File: src/rtl/unidade_hazard_forward.sv
// Hazard detection and operand forwarding for a 5-stage pipeline: registered
// forwarding selects, load-use / multiply / taken-branch stall control and a stall counter.
module unidade_hazard_forward (
  input  logic        clock,
  input  logic        reset,
  input  logic [4:0]  rsIFID,
  input  logic [4:0]  rtIFID,
  input  logic [4:0]  rtIDEX,
  input  logic [4:0]  destinoIDEX,
  input  logic        memReadIDEX,
  input  logic        regWriteIDEX,
  input  logic [4:0]  destinoEXMEM,
  input  logic        regWriteEXMEM,
  input  logic        desvioTomado,
  input  logic        inicioMult,
  output logic [1:0]  forwardA,
  output logic [1:0]  forwardB,
  output logic        pararPC,
  output logic        pararIFID,
  output logic        bolhaIDEX,
  output logic        flushIFID,
  output logic [15:0] contadorBolhas
);

  typedef enum logic [1:0] {
    NORMAL = 2'd0,
    MULT   = 2'd1,
    FLUSH  = 2'd2
  } state_t;

  localparam logic [1:0] FWD_RF  = 2'b00;
  localparam logic [1:0] FWD_ALU = 2'b10;
  localparam logic [1:0] FWD_WB  = 2'b01;

  state_t      state_q, state_d;
  logic [1:0]  mult_cnt_q, mult_cnt_d;
  logic [15:0] bolhas_q, bolhas_d;
  logic        load_use;
  logic        stall_pc, stall_ifid, bubble, flush;
  logic [4:0]  src_reg [2];

  assign src_reg[0] = rsIFID;
  assign src_reg[1] = rtIFID;

  assign load_use = memReadIDEX && (rtIDEX != 5'd0) &&
                    ((rtIDEX == rsIFID) || (rtIDEX == rtIFID));

  // Next state and raw control; a taken branch overrides everything and kills a multiply.
  always_comb begin
    state_d    = state_q;
    mult_cnt_d = mult_cnt_q;
    stall_pc   = 1'b0;
    stall_ifid = 1'b0;
    bubble     = 1'b0;
    flush      = 1'b0;
    if (desvioTomado) begin
      flush      = 1'b1;
      bubble     = 1'b1;
      state_d    = FLUSH;
      mult_cnt_d = 2'd0;
    end else begin
      case (state_q)
        MULT: begin
          stall_pc   = 1'b1;
          stall_ifid = 1'b1;
          if (mult_cnt_q == 2'd0) begin
            state_d = NORMAL;
          end else begin
            mult_cnt_d = mult_cnt_q - 2'd1;
          end
        end
        FLUSH: begin
          flush   = 1'b1;
          state_d = NORMAL;
        end
        NORMAL: begin
          if (load_use) begin
            stall_pc   = 1'b1;
            stall_ifid = 1'b1;
            bubble     = 1'b1;
          end
          if (inicioMult) begin
            state_d    = MULT;
            mult_cnt_d = 2'd3;
          end
        end
        default: begin
          state_d    = NORMAL;
          mult_cnt_d = 2'd0;
        end
      endcase
    end
  end

  // Control outputs are forced low while reset is held.
  assign pararPC   = reset & stall_pc;
  assign pararIFID = reset & stall_ifid;
  assign bolhaIDEX = reset & bubble;
  assign flushIFID = reset & flush;

  always_comb begin
    bolhas_d = bolhas_q;
    if (pararPC && (bolhas_q != 16'hFFFF)) begin
      bolhas_d = bolhas_q + 16'd1;
    end
  end

  always_ff @(posedge clock) begin
    if (!reset) begin
      state_q    <= NORMAL;
      mult_cnt_q <= 2'd0;
      bolhas_q   <= 16'd0;
    end else begin
      state_q    <= state_d;
      mult_cnt_q <= mult_cnt_d;
      bolhas_q   <= bolhas_d;
    end
  end

  assign contadorBolhas = bolhas_q;

  // One forwarding channel per ID source operand; computed a cycle early so the
  // select is ready when the operand reaches EX.
  generate
    for (genvar gi = 0; gi < 2; gi++) begin : g_fwd
      logic       ex_hit, mem_hit;
      logic [1:0] fwd_d, fwd_q;

      assign ex_hit  = regWriteIDEX  && (destinoIDEX  != 5'd0) && (destinoIDEX  == src_reg[gi]);
      assign mem_hit = regWriteEXMEM && (destinoEXMEM != 5'd0) && (destinoEXMEM == src_reg[gi]);

      always_comb begin
        fwd_d = fwd_q;
        if (!pararIFID) begin
          if (ex_hit) begin
            fwd_d = FWD_ALU;
          end else if (mem_hit) begin
            fwd_d = FWD_WB;
          end else begin
            fwd_d = FWD_RF;
          end
        end
      end

      always_ff @(posedge clock) begin
        if (!reset) begin
          fwd_q <= FWD_RF;
        end else begin
          fwd_q <= fwd_d;
        end
      end
    end
  endgenerate

  assign forwardA = g_fwd[0].fwd_q;
  assign forwardB = g_fwd[1].fwd_q;

endmodule

File: config.mk
export PLATFORM = asap7
export DESIGN_NAME = unidade_hazard_forward
export DESIGN_NICKNAME = d
export VERILOG_FILES = /design/src/rtl/unidade_hazard_forward.sv
export SDC_FILE = /design/constraint.sdc
export NUM_CORES = 1
export LEC_CHECK = 0
export ABC_AREA = 1
export BUFFER_PORTS_ARGS = -buffer_cell BUFx2_ASAP7_75t_R
export CELL_PAD_IN_SITES_DETAIL_PLACEMENT = 1
export CELL_PAD_IN_SITES_GLOBAL_PLACEMENT = 1
export CORE_ASPECT_RATIO = 0.9
export CORE_MARGIN = 2
export CORE_UTILIZATION = 45
export CORNER = TC
export DETAILED_ROUTE_END_ITERATION = 8
export GPL_TIMING_DRIVEN = 0
export HOLD_SLACK_MARGIN = 8.0
export PLACE_DENSITY_LB_ADDON = 0.1
export SETUP_SLACK_MARGIN = 40.0
export SKIP_LAST_GASP = 1
export SLEW_MARGIN = 20
export SYNTH_ARGS = -nofsm -noshare
export SYNTH_HDL_FRONTEND = slang
export SYNTH_SLANG_ARGS = --single-unit
File: constraint.sdc
# times in ps, capacitances in fF
create_clock -name clock -period 680 [get_ports clock]
set_input_delay 34 -clock clock [delete_from_list [all_inputs] [get_ports clock]]
set_output_delay 34 -clock clock [all_outputs]
set_load 1 [all_outputs]
==> reports/metrics.csv, run 1 <==
metric,value,unit
place_area,35.1,um^2
grtUsagem2,10.8,%
rsz0062_at_grt,false,
gp_congestion,0.534,
clkPwrFrac,22.1,%
die_x,12.5,um
regArea,7.00,um^2
track_usage,5.02,%
area_growth,20.1,%
synth.distinct_cells,29,
netlist_area,29.6,um^2
synth_fp_nets,266,
fin_crit_sh,51.1,%
fill_cells,496,
io_buffer_count,54,
firstDrtPassIters,2,
arrival,314,ps
cts_buffers,3,
top_usage_layer,M2,
insertion_delay,52,ps
outcome,"finished, final reports clean",
root_buffer,BUFx2,
drcViolationCount,0,
holdPathStages,4,
max_freq,2880,MHz
pwr-share-seq,50.3,%
rows,27,
critPathSlowestCell,DFFHQNx1,
first_iter_violations,21,
synth-async-reset-ratio,0,%
p_total,0.0841,mW
worstMarginPinSlew,76.0,ps
report.final.hold_viol_count,0,
cts_tree,done,
maxSlewViolCount,0,
drive_gt1_share,46.3,%
hold_class,input pin to flop,
postCtsSetupBuffers,0,
rr_worst_depth,9,
final-setup-viol-count,0,
vias,2016,
crit_family,buffers and inverters,
htreeDepth,1,
max-slew-margin-rel,76.3,%
coreArea,61.8,um^2
postLayoutCellArea,35.5,um^2
drt-wirelength-per-cell,1.69,um
p_leak,31.6,nW
diodes,0,
critPathMaxStageDelay,75,ps
power_density,2370,nW/um^2
synth_seq_cells,24,
cts_sinks,24,
crit_type,flop to output port,
cts_buffer_depth,2,
fin_skew,7.34,ps
ys.flop_type,DFFHQNx1,
power_frac_comb,27.5,%
first_global_vias,2038,
via_per_inst,5.79,
global_route.overflow_total,0,
die_h,11.7,um
path_max_fanout,11,
dpl.hpwl,526,um
cp.required,646,ps
clk_pin_slew_worst_paths,47,ps
m4_usage,2.66,%
switching_share,28.6,%
p_int,0.0600,mW
multiInputGateArea,20.1,um^2
syn_inst,234,
die-area,147,um^2
antenna_left,0,
tns,0,ps
path_cells,INVx2 > OR3x1 > AO21x2 > INVx2 > OAI21x1 > AOI21x1 > BUFx12f > BUFx2 > BUFx2,
endpoint_kind,output port,
ios,56,
yosys_warnings,1,
grt_use_m3,9.40,%
wirelength,589,um
critPathLaunchType,flop,
synth.avg_cell_area,0.126,um^2
fin_nets,327,
maxCapViolations,0,
grt_pass1_wl,970,um
path_depth,9,
crit_buf_inv,5,
switchingPower,0.0241,mW
yosysSeqAreaShare,23.7,%
initial_core_util,47.8,%
fin_crit,348,ps
max-vdd-ir-drop,0.000762,V
grt_max_degree,15,
-- Yosys cell counts (7+ instances only) --
cell type	instances	area, um^2
XNOR2x2	22	3.53
OAI21x1	7	0.816
INVx1	24	1.05
XOR2x2	16	2.57
NAND2x1	34	2.97
NOR2x1	18	1.57
INVx2	8	0.467
DFFHQNx1	24	7.00
AND3x1	9	0.787
AOI21x1	17	1.98
-- cells by family after synthesis --
| group | synth area share (%) |
|---|---|
| xor+xnor | 20.6 |
| buf+inv | 8.19 |
| compound gates | 15.7 |
| flops | 23.7 |
| simple gates | 31.8 |
-- routing by layer --
metal | wire length [um] | vias up
M2 | 253 | 1057
M5 | 29 | 0
M3 | 254 | 73
M4 | 53 | 26
M1 | - | 860
M6 | 0 | 0
M7 | 0 | -
-- power by group through the flow --
| stage | clock network, mW | registers, mW | logic (mW) |
|---|---|---|---|
| 5_1_grt | 0.0205 | 0.0424 | 0.0244 |
| 4_1_cts | 0.0194 | 0.0424 | 0.0234 |
| 3_5_place_dp | 0 | 0.0443 | 0.0232 |
| 6_report | 0.0186 | 0.0423 | 0.0232 |
| 3_3_place_gp | 0 | 0.0443 | 0.0230 |
| 2_1_floorplan | 0 | 0.0442 | 0.0164 |
-- final cells by class --
cell class	count	area share, %
Tap cell	54	4.44
Timing Repair Buffer	56	11.5
Multi-Input combinational cell	172	56.7
Clock inverter	1	0.205
Sequential cell	24	19.7
Buffer	6	2.55
Inverter	32	4.27
Clock buffer	3	0.616
-- worst min-delay path, stage by stage --
cell and delay [ps]:
BUFx2 15, BUFx3 24, OAI21x1 10, AOI21x1 8
-- metrics by stage --
step                      util [%]  hold WS [ps]  cells  worst slack (ps)
after CTS                     57.4          16.8    348               329
after global placement        56.7          58.3    342               380
final                         57.4          18.2    348               332
after floorplan                  -          42.3    234               402
after detailed placement      56.7          58.9    342               378
after global routing          57.4          15.4    348               317
-- cell usage in the layout (no fill, tap or decap), drive strengths merged, types with 5 or more instances in the layout --
cell,n
NAND2,37
AND3,9
OAI21,7
INV,33
AND2,6
AOI21,17
NOR2,21
XOR2,16
BUF,65
OA21,5
AND4,5
OR3,6
DFFHQN,24
XNOR2,22
AO21,7
-- registers in the layout, summed over array words and instances, names as in the netlist --
register / cells
contadorBolhas: 16
forwardA: 2
forwardB: 2
mult_cnt_q: 2
state_q: 2
-- repair_timing --
action,in CTS,in global routing
resized for setup,0,0
hold buffers,2,0
hold endpoints to repair,5,0
-- final timing paths --
| path | from | endpoint | slack [ps] |
|---|---|---|---|
| min reg2reg | forwardB[1]$_SDFFE_PN0N_ | forwardB[1]$_SDFFE_PN0N_ | 57 |
| min | reset | contadorBolhas[7]$_SDFFE_PN0P_ | 18 |
| max | state_q[0]$_SDFFE_PP0P_ | pararPC | 332 |
| max reg2reg | state_q[0]$_SDFFE_PP0P_ | contadorBolhas[13]$_SDFFE_PN0P_ | 375 |
Note: power is estimated with default switching activity, not from simulation.
==> run 2, diff against run 1 <==
CORE_UTILIZATION = 42   (was 45)
clock period = 340 ps   (was 680 ps; I/O delays follow)
==> reports/metrics.csv, run 2 (synthesis results as in run 1) <==
metric,value,unit,change
outcome,"finished, final reports clean",,
fin_skew,5.32,ps,-2.03 ps
max-vdd-ir-drop,0.00159,V,+110%
htreeDepth,1,,unchanged
cts_sinks,24,,unchanged
cts_buffers,3,,unchanged
die_h,12.0,um,+2.3%
crit_buf_inv,5,,unchanged
path_depth,9,,unchanged
path_max_fanout,4,,-7
global_route.overflow_total,0,,unchanged
crit_family,buffers and inverters,,
rows,28,,+3.7%
grt_max_degree,14,,-1
worstHoldStart,desvioTomado,,
report.final.hold_viol_count,0,,unchanged
insertion_delay,52,ps,about the same
crit_type,flop to output port,,
reg2reg_from,state_q[0]$_SDFFE_PP0P_,,
largest_register_ffs,16,,unchanged
cts_buffer_depth,2,,unchanged
diodes,0,,unchanged
drt-wirelength-per-cell,1.74,um,+2.6%
wl_m4,44,um,-17%
die_x,12.8,um,+2.4%
wirelength,639,um,+8.5%
firstDrtPassIters,2,,unchanged
coreArea,66.1,um^2,+7.0%
dpl.hpwl,528,um,+0.42%
tns,0,ps,unchanged
endpoint_kind,output port,,
die-area,154,um^2,+4.8%
cts_tree,done,,
fin_nets,345,,+5.5%
vias,2115,,+4.9%
cp.required,323,ps,-323 ps
rr_worst_depth,11,,+2
worstMarginPinSlew,77.5,ps,+1.52 ps
critPathSlowestCell,DFFHQNx1,,
most-common-layout-cells,"BUFx2 (62), NAND2x1 (34), DFFHQNx1 (24), INVx1 (23), XNOR2x2 (22)",,
layout.cells.non_filler,368,,+5.7%
power_density,4690,nW/um^2,+98%
final_common_cell,BUFx2,,
initial_core_util,44.7,%,-3.1 points
hold_class,input pin to flop,,
hold_end,state_q[0]$_SDFFE_PP0P_,,
clk_pin_slew_worst_paths,45,ps,-2 ps
max_freq,3400,MHz,
first_global_vias,2142,,+5.1%
place_area,35.1,um^2,+0.17%
maxSlewViolCount,0,,unchanged
area_growth,26.3,%,
via_per_inst,5.75,,-0.79%
rsz0062_at_grt,true,,
p_leak,35.1,nW,+11%
path_cells,INVx2 > OR3x1 > AO21x2 > INVx2 > OAI21x1 > AOI21x1 > BUFx12 > BUFx6f > BUFx6f,,
max-slew-margin-rel,75.8,%,-0.47 points
fill_cells,532,,+7.3%
root_buffer,BUFx2,,
fin_crit_sh,86.5,%,
routedLengthm2,263,um,+4.0%
rrSetupSlack,52,ps,-323 ps
fin_crit,294,ps,
io_buffer_count,54,,unchanged
dpl.cell_count,344,,+0.58%
drcViolationCount,0,,unchanged
track_usage,5.20,%,+0.18 points
postLayoutCellArea,37.3,um^2,+5.1%
grt_pass1_wl,1030,um,+6.1%
ios,56,,unchanged
holdPathStages,4,,unchanged
critPathMaxStageDelay,66,ps,-9 ps
first_iter_violations,35,,+67%
antenna_left,0,,unchanged
wl_m3,287,um,+13%
gp_congestion,0.571,,+6.8%
critPathLaunchType,flop,,
final-setup-viol-count,0,,unchanged
drive_gt1_share,50.0,%,+3.7 points
timing.rr.end,forwardB[1]$_SDFFE_PN0N_,,
maxCapViolations,0,,unchanged
arrival,277,ps,-37 ps
-- run 2: area by class of cell --
type	instances	area (um^2)	area share (%)
plain buffers	6	0.948	2.54
flip-flops and latches	24	7.00	18.8
well taps	56	1.63	4.38
multi-input cells	172	20.2	54.1
inverters	32	1.53	4.10
repair buffers	74	5.69	15.2
clock buffers	4	0.335	0.898
-- run 2: how the worst max path moves through the flow --
stage	start	endpoint	slack [ps]
finish	state_q[0]$_SDFFE_PP0P_	pararPC	46
global route	state_q[0]$_SDFFE_PP0P_	pararPC	35
global placement	state_q[0]$_SDFFE_PP0P_	contadorBolhas[13]$_SDFFE_PN0P_	37
floorplan	state_q[0]$_SDFFE_PP0P_	contadorBolhas[13]$_SDFFE_PN0P_	62
CTS	state_q[0]$_SDFFE_PP0P_	pararPC	41
detailed placement	state_q[0]$_SDFFE_PP0P_	contadorBolhas[13]$_SDFFE_PN0P_	40
-- run 2: worst register-to-register path, stage delays in order (launching register included) --
cell and delay (ps):
DFFHQNx1 66, INVx2 11, OR3x1 29, AO21x2 29
INVx2 9, OAI21x1 11, AOI21x1 15, BUFx12 25
BUFx3 17, BUFx3 24, NOR2x1 20, AOI211x1 17
-- run 2: per-stage QoR --
stage | hold slack (ps) | util [%] | power (mW) | setup slack (ps)
after detailed placement | 48.9 | 53.1 | 0.135 | 39.6
final | 10.1 | 56.4 | 0.175 | 45.8
after global placement | 48.3 | 53.1 | 0.135 | 37.4
after global routing | 10.5 | 56.4 | 0.181 | 35.4
after CTS | 10.2 | 55.1 | 0.176 | 40.6
after floorplan | 25.3 | - | 0.121 | 61.9
-- run 2: per-layer routing --
| layer | GRT usage, % | up-vias | part of all wire, % |
|---|---|---|---|
| M1 | - | 896 | - |
| M2 | 11.3 | 1106 | 41 |
| M3 | 9.91 | 77 | 45 |
| M4 | 1.94 | 36 | 6.9 |
| M5 | 2.23 | 0 | 6.7 |
| M6 | 0 | 0 | 0 |
| M7 | 0 | - | 0 |
-- run 2: power breakdown --
part	switching, mW	internal (mW)	total, mW
Sequential	0.000579	0.0838	0.0844
Combinational	0.0215	0.0277	0.0493
Clock	0.0269	0.0145	0.0414
-- run 2: what timing repair did --
action	in CTS	in global routing
cloned	0	0
gates resized for setup	3	5
hold endpoints to repair	7	0
hold buffers	5	0
setup buffers	7	8
endpoints found under the setup margin	10	15
pin swaps	1	8
==> run 3, diff against run 2 <==
ABC_AREA = not set   (was 1)
CORE_UTILIZATION = 40   (was 42)
==> reports/metrics.csv, run 3 <==
metric,value,unit,change
outcome,"finished, final reports clean",,
yosys.area_share.xor_xnor,21.3,%,+0.65 points
synth_seq_cells,24,,unchanged
report.final.hold_viol_count,0,,unchanged
synth_comb_area_leader,XOR/XNOR gates,,
antenna_left,0,,unchanged
die_h,11.3,um,-5.9%
crit_top_cell,OA211x2,,
yosysSeqAreaShare,29.9,%,+6.3 points
drcViolationCount,0,,unchanged
fin_hold_ws,10.7,ps,+0.622 ps
fin_skew,4.68,ps,-0.641 ps
ys.flop_type,DFFHQNx1,,
critPathMaxStageDelay,62,ps,-4 ps
dpl.cell_count,287,,-17%
reg2reg_from,contadorBolhas[0]$_SDFFE_PN0P_,,
fin_crit,300,ps,+5.56 ps
setup.worst_path.end,contadorBolhas[10]$_SDFFE_PN0P_,,
wirelength,556,um,-13%
arrival,353,ps,+75 ps
worstMarginPinSlew,52.0,ps,-25.5 ps
syn_inst,180,,-23%
max-slew-margin-rel,83.8,%,+8.0 points
diodes,0,,unchanged
yosysTopAreaCellShare,29.9,%,+6.3 points
track_usage,5.12,%,-0.079 points
maxCapViolations,0,,unchanged
io_buffer_count,55,,+1.9%
first_iter_violations,11,,-69%
synth.most_common_cell,XNOR2x2,,
path_cells,OR5x1 > OR4x2 > OA211x2 > NAND2x2 > BUFx6f > OAI21x1 > OA211x2,,
cts_buffer_depth,2,,unchanged
htreeDepth,1,,unchanged
crit_type,flop to flop,,
synth.avg_cell_area,0.130,um^2,+2.8%
dpl.hpwl,474,um,-10%
synth.area.top_cells,"DFFHQNx1 (30%), XNOR2x2 (21%), OA211x2 (6.5%)",,
area_growth,30.6,%,
layout.cells.non_filler,306,,-17%
first_global_vias,1886,,-12%
synthAdderAreaFrac,0,%,unchanged
via_per_inst,6.08,,+5.9%
fin_crit_sh,88.2,%,+1.6 points
p_total,0.165,mW,-5.7%
place_area,28.9,um^2,-18%
tns,0,ps,unchanged
die_x,12.1,um,-6.1%
startpoint,contadorBolhas[0]$_SDFFE_PN0P_,,
multiInputGateArea,14.8,um^2,-27%
rrSetupSlack,40,ps,-12 ps
vias,1862,,-12%
fill_cells,427,,-20%
path_max_fanout,10,,+6
ios,56,,unchanged
insertion_delay,50,ps,-2 ps
synth_fp_nets,212,,-20%
regArea,7.00,um^2,unchanged
netlist_area,23.4,um^2,-21%
drive_gt1_share,55.1,%,+5.1 points
rsz0062_at_grt,true,,
path_depth,7,,-2
rows,26,,-7.1%
fin_nets,287,,-17%
largest_register_ffs,16,,unchanged
crit_buf_inv,1,,-4
cp.required,393,ps,+70 ps
most-common-layout-cells,"BUFx2 (65), XNOR2x2 (31), INVx1 (25), DFFHQNx1 (24), OA211x2 (13)",,
power_density,5410,nW/um^2,+15%
final_common_cell,BUFx2,,
endpoint_kind,flop,,
firstDrtPassIters,3,,+1
synth_compound_area_share,21.1,%,+5.5 points
hold_class,input pin to flop,,
cts_buffers,3,,unchanged
rr_worst_depth,7,,-4
synth_top_cell_by_area,DFFHQNx1,,
grt_pass1_wl,923,um,-10%
synth.distinct_cells,25,,-14%
global_route.overflow_total,0,,unchanged
critPathLaunchType,flop,,
yosys_warnings,1,,unchanged
coreArea,56.1,um^2,-15%
grt_max_degree,14,,unchanged
die-area,136,um^2,-12%
root_buffer,BUFx2,,
initial_core_util,41.7,%,-3.0 points
dp_slack,8.13,ps,-31.5 ps
cts_tree,done,,
max-vdd-ir-drop,0.00156,V,-1.8%
synth-async-reset-ratio,0,%,unchanged
postLayoutCellArea,30.5,um^2,-18%
clk_pin_slew_worst_paths,44,ps,about the same
gp_congestion,0.562,,-1.5%
cts_sinks,24,,unchanged
utilization,54.4,%,-2.0 points
p_leak,28.8,nW,-18%
synthTopCellsByCount,"XNOR2x2 (31), INVx1 (26), DFFHQNx1 (24)",,
critPathSlowestCell,DFFHQNx1,,
synthSimpleGateAreaFrac,20.9,%,-11 points
final-setup-viol-count,0,,unchanged
drt-wirelength-per-cell,1.82,um,+4.6%
max_freq,3340,MHz,-1.9%
crit_family,simple AND/OR/NAND/NOR gates,,
maxSlewViolCount,0,,unchanged
timing.rr.end,contadorBolhas[10]$_SDFFE_PN0P_,,
fin_ws,40.3,ps,-5.56 ps
-- run 3: worst min-delay path, delay by kind of cell --
kind                   cells  cell delay, ps
AO/OA/AOI/OAI              1              30
buffers and inverters      2              34
-- run 3: cells by family (layout without fill, tap and decap cells) --
group | after synthesis | count (layout)
AOI/OAI and AO/OA | 44 | 44
xor gates and xnor gates | 31 | 31
and+or+nand+nor | 50 | 50
buffers and inverters | 31 | 105
DFF | 24 | 24
-- run 3: cell type report --
type                            instances  share of cell area, %
Sequential cell                        24                   22.9
Clock buffer                            4                   1.10
Timing Repair Buffer                   70                   17.2
Multi-Input combinational cell        125                   48.5
Buffer                                  5                   1.48
Tap cell                               52                   4.97
Inverter                               26                   3.77
-- run 3: routing by layer --
| layer | track usage (%) | wire length (um) | vias up |
|---|---|---|---|
| M2 | 9.61 | 204 | 968 |
| M3 | 10.6 | 264 | 87 |
| M7 | 0 | 0 | - |
| M6 | 0 | 0 | 0 |
| M4 | 3.20 | 63 | 27 |
| M1 | - | - | 780 |
| M5 | 1.45 | 25 | 0 |
-- run 3: what timing repair did --
item	4_1_cts	5_1_grt
setup buffers	9	2
setup endpoints to repair	17	14
pin swaps	5	2
hold buffers	4	0
hold endpoints to repair	8	0
gates resized for setup	2	0
-- run 3: worst min path at each step --
stage                       from                 endpoint  slack, ps  cells after the start
finish                inicioMult  state_q[0]$_SDFFE_PP0P_         11                      3
global route          inicioMult  state_q[0]$_SDFFE_PP0P_         10                      3
CTS                   inicioMult  state_q[0]$_SDFFE_PP0P_         11                      3
detailed placement  desvioTomado  state_q[1]$_SDFFE_PN0P_         45                      2
global placement    desvioTomado  state_q[1]$_SDFFE_PN0P_         44                      2
floorplan           desvioTomado  state_q[1]$_SDFFE_PN0P_         24                      1
-- run 3: power breakdown --
part | switching [mW] | internal, mW | total, mW | leakage (nW)
registers | 0.000415 | 0.0837 | 0.0841 | 5.27
logic | 0.0156 | 0.0241 | 0.0397 | 23.2
clock network | 0.0268 | 0.0145 | 0.0413 | 0.341
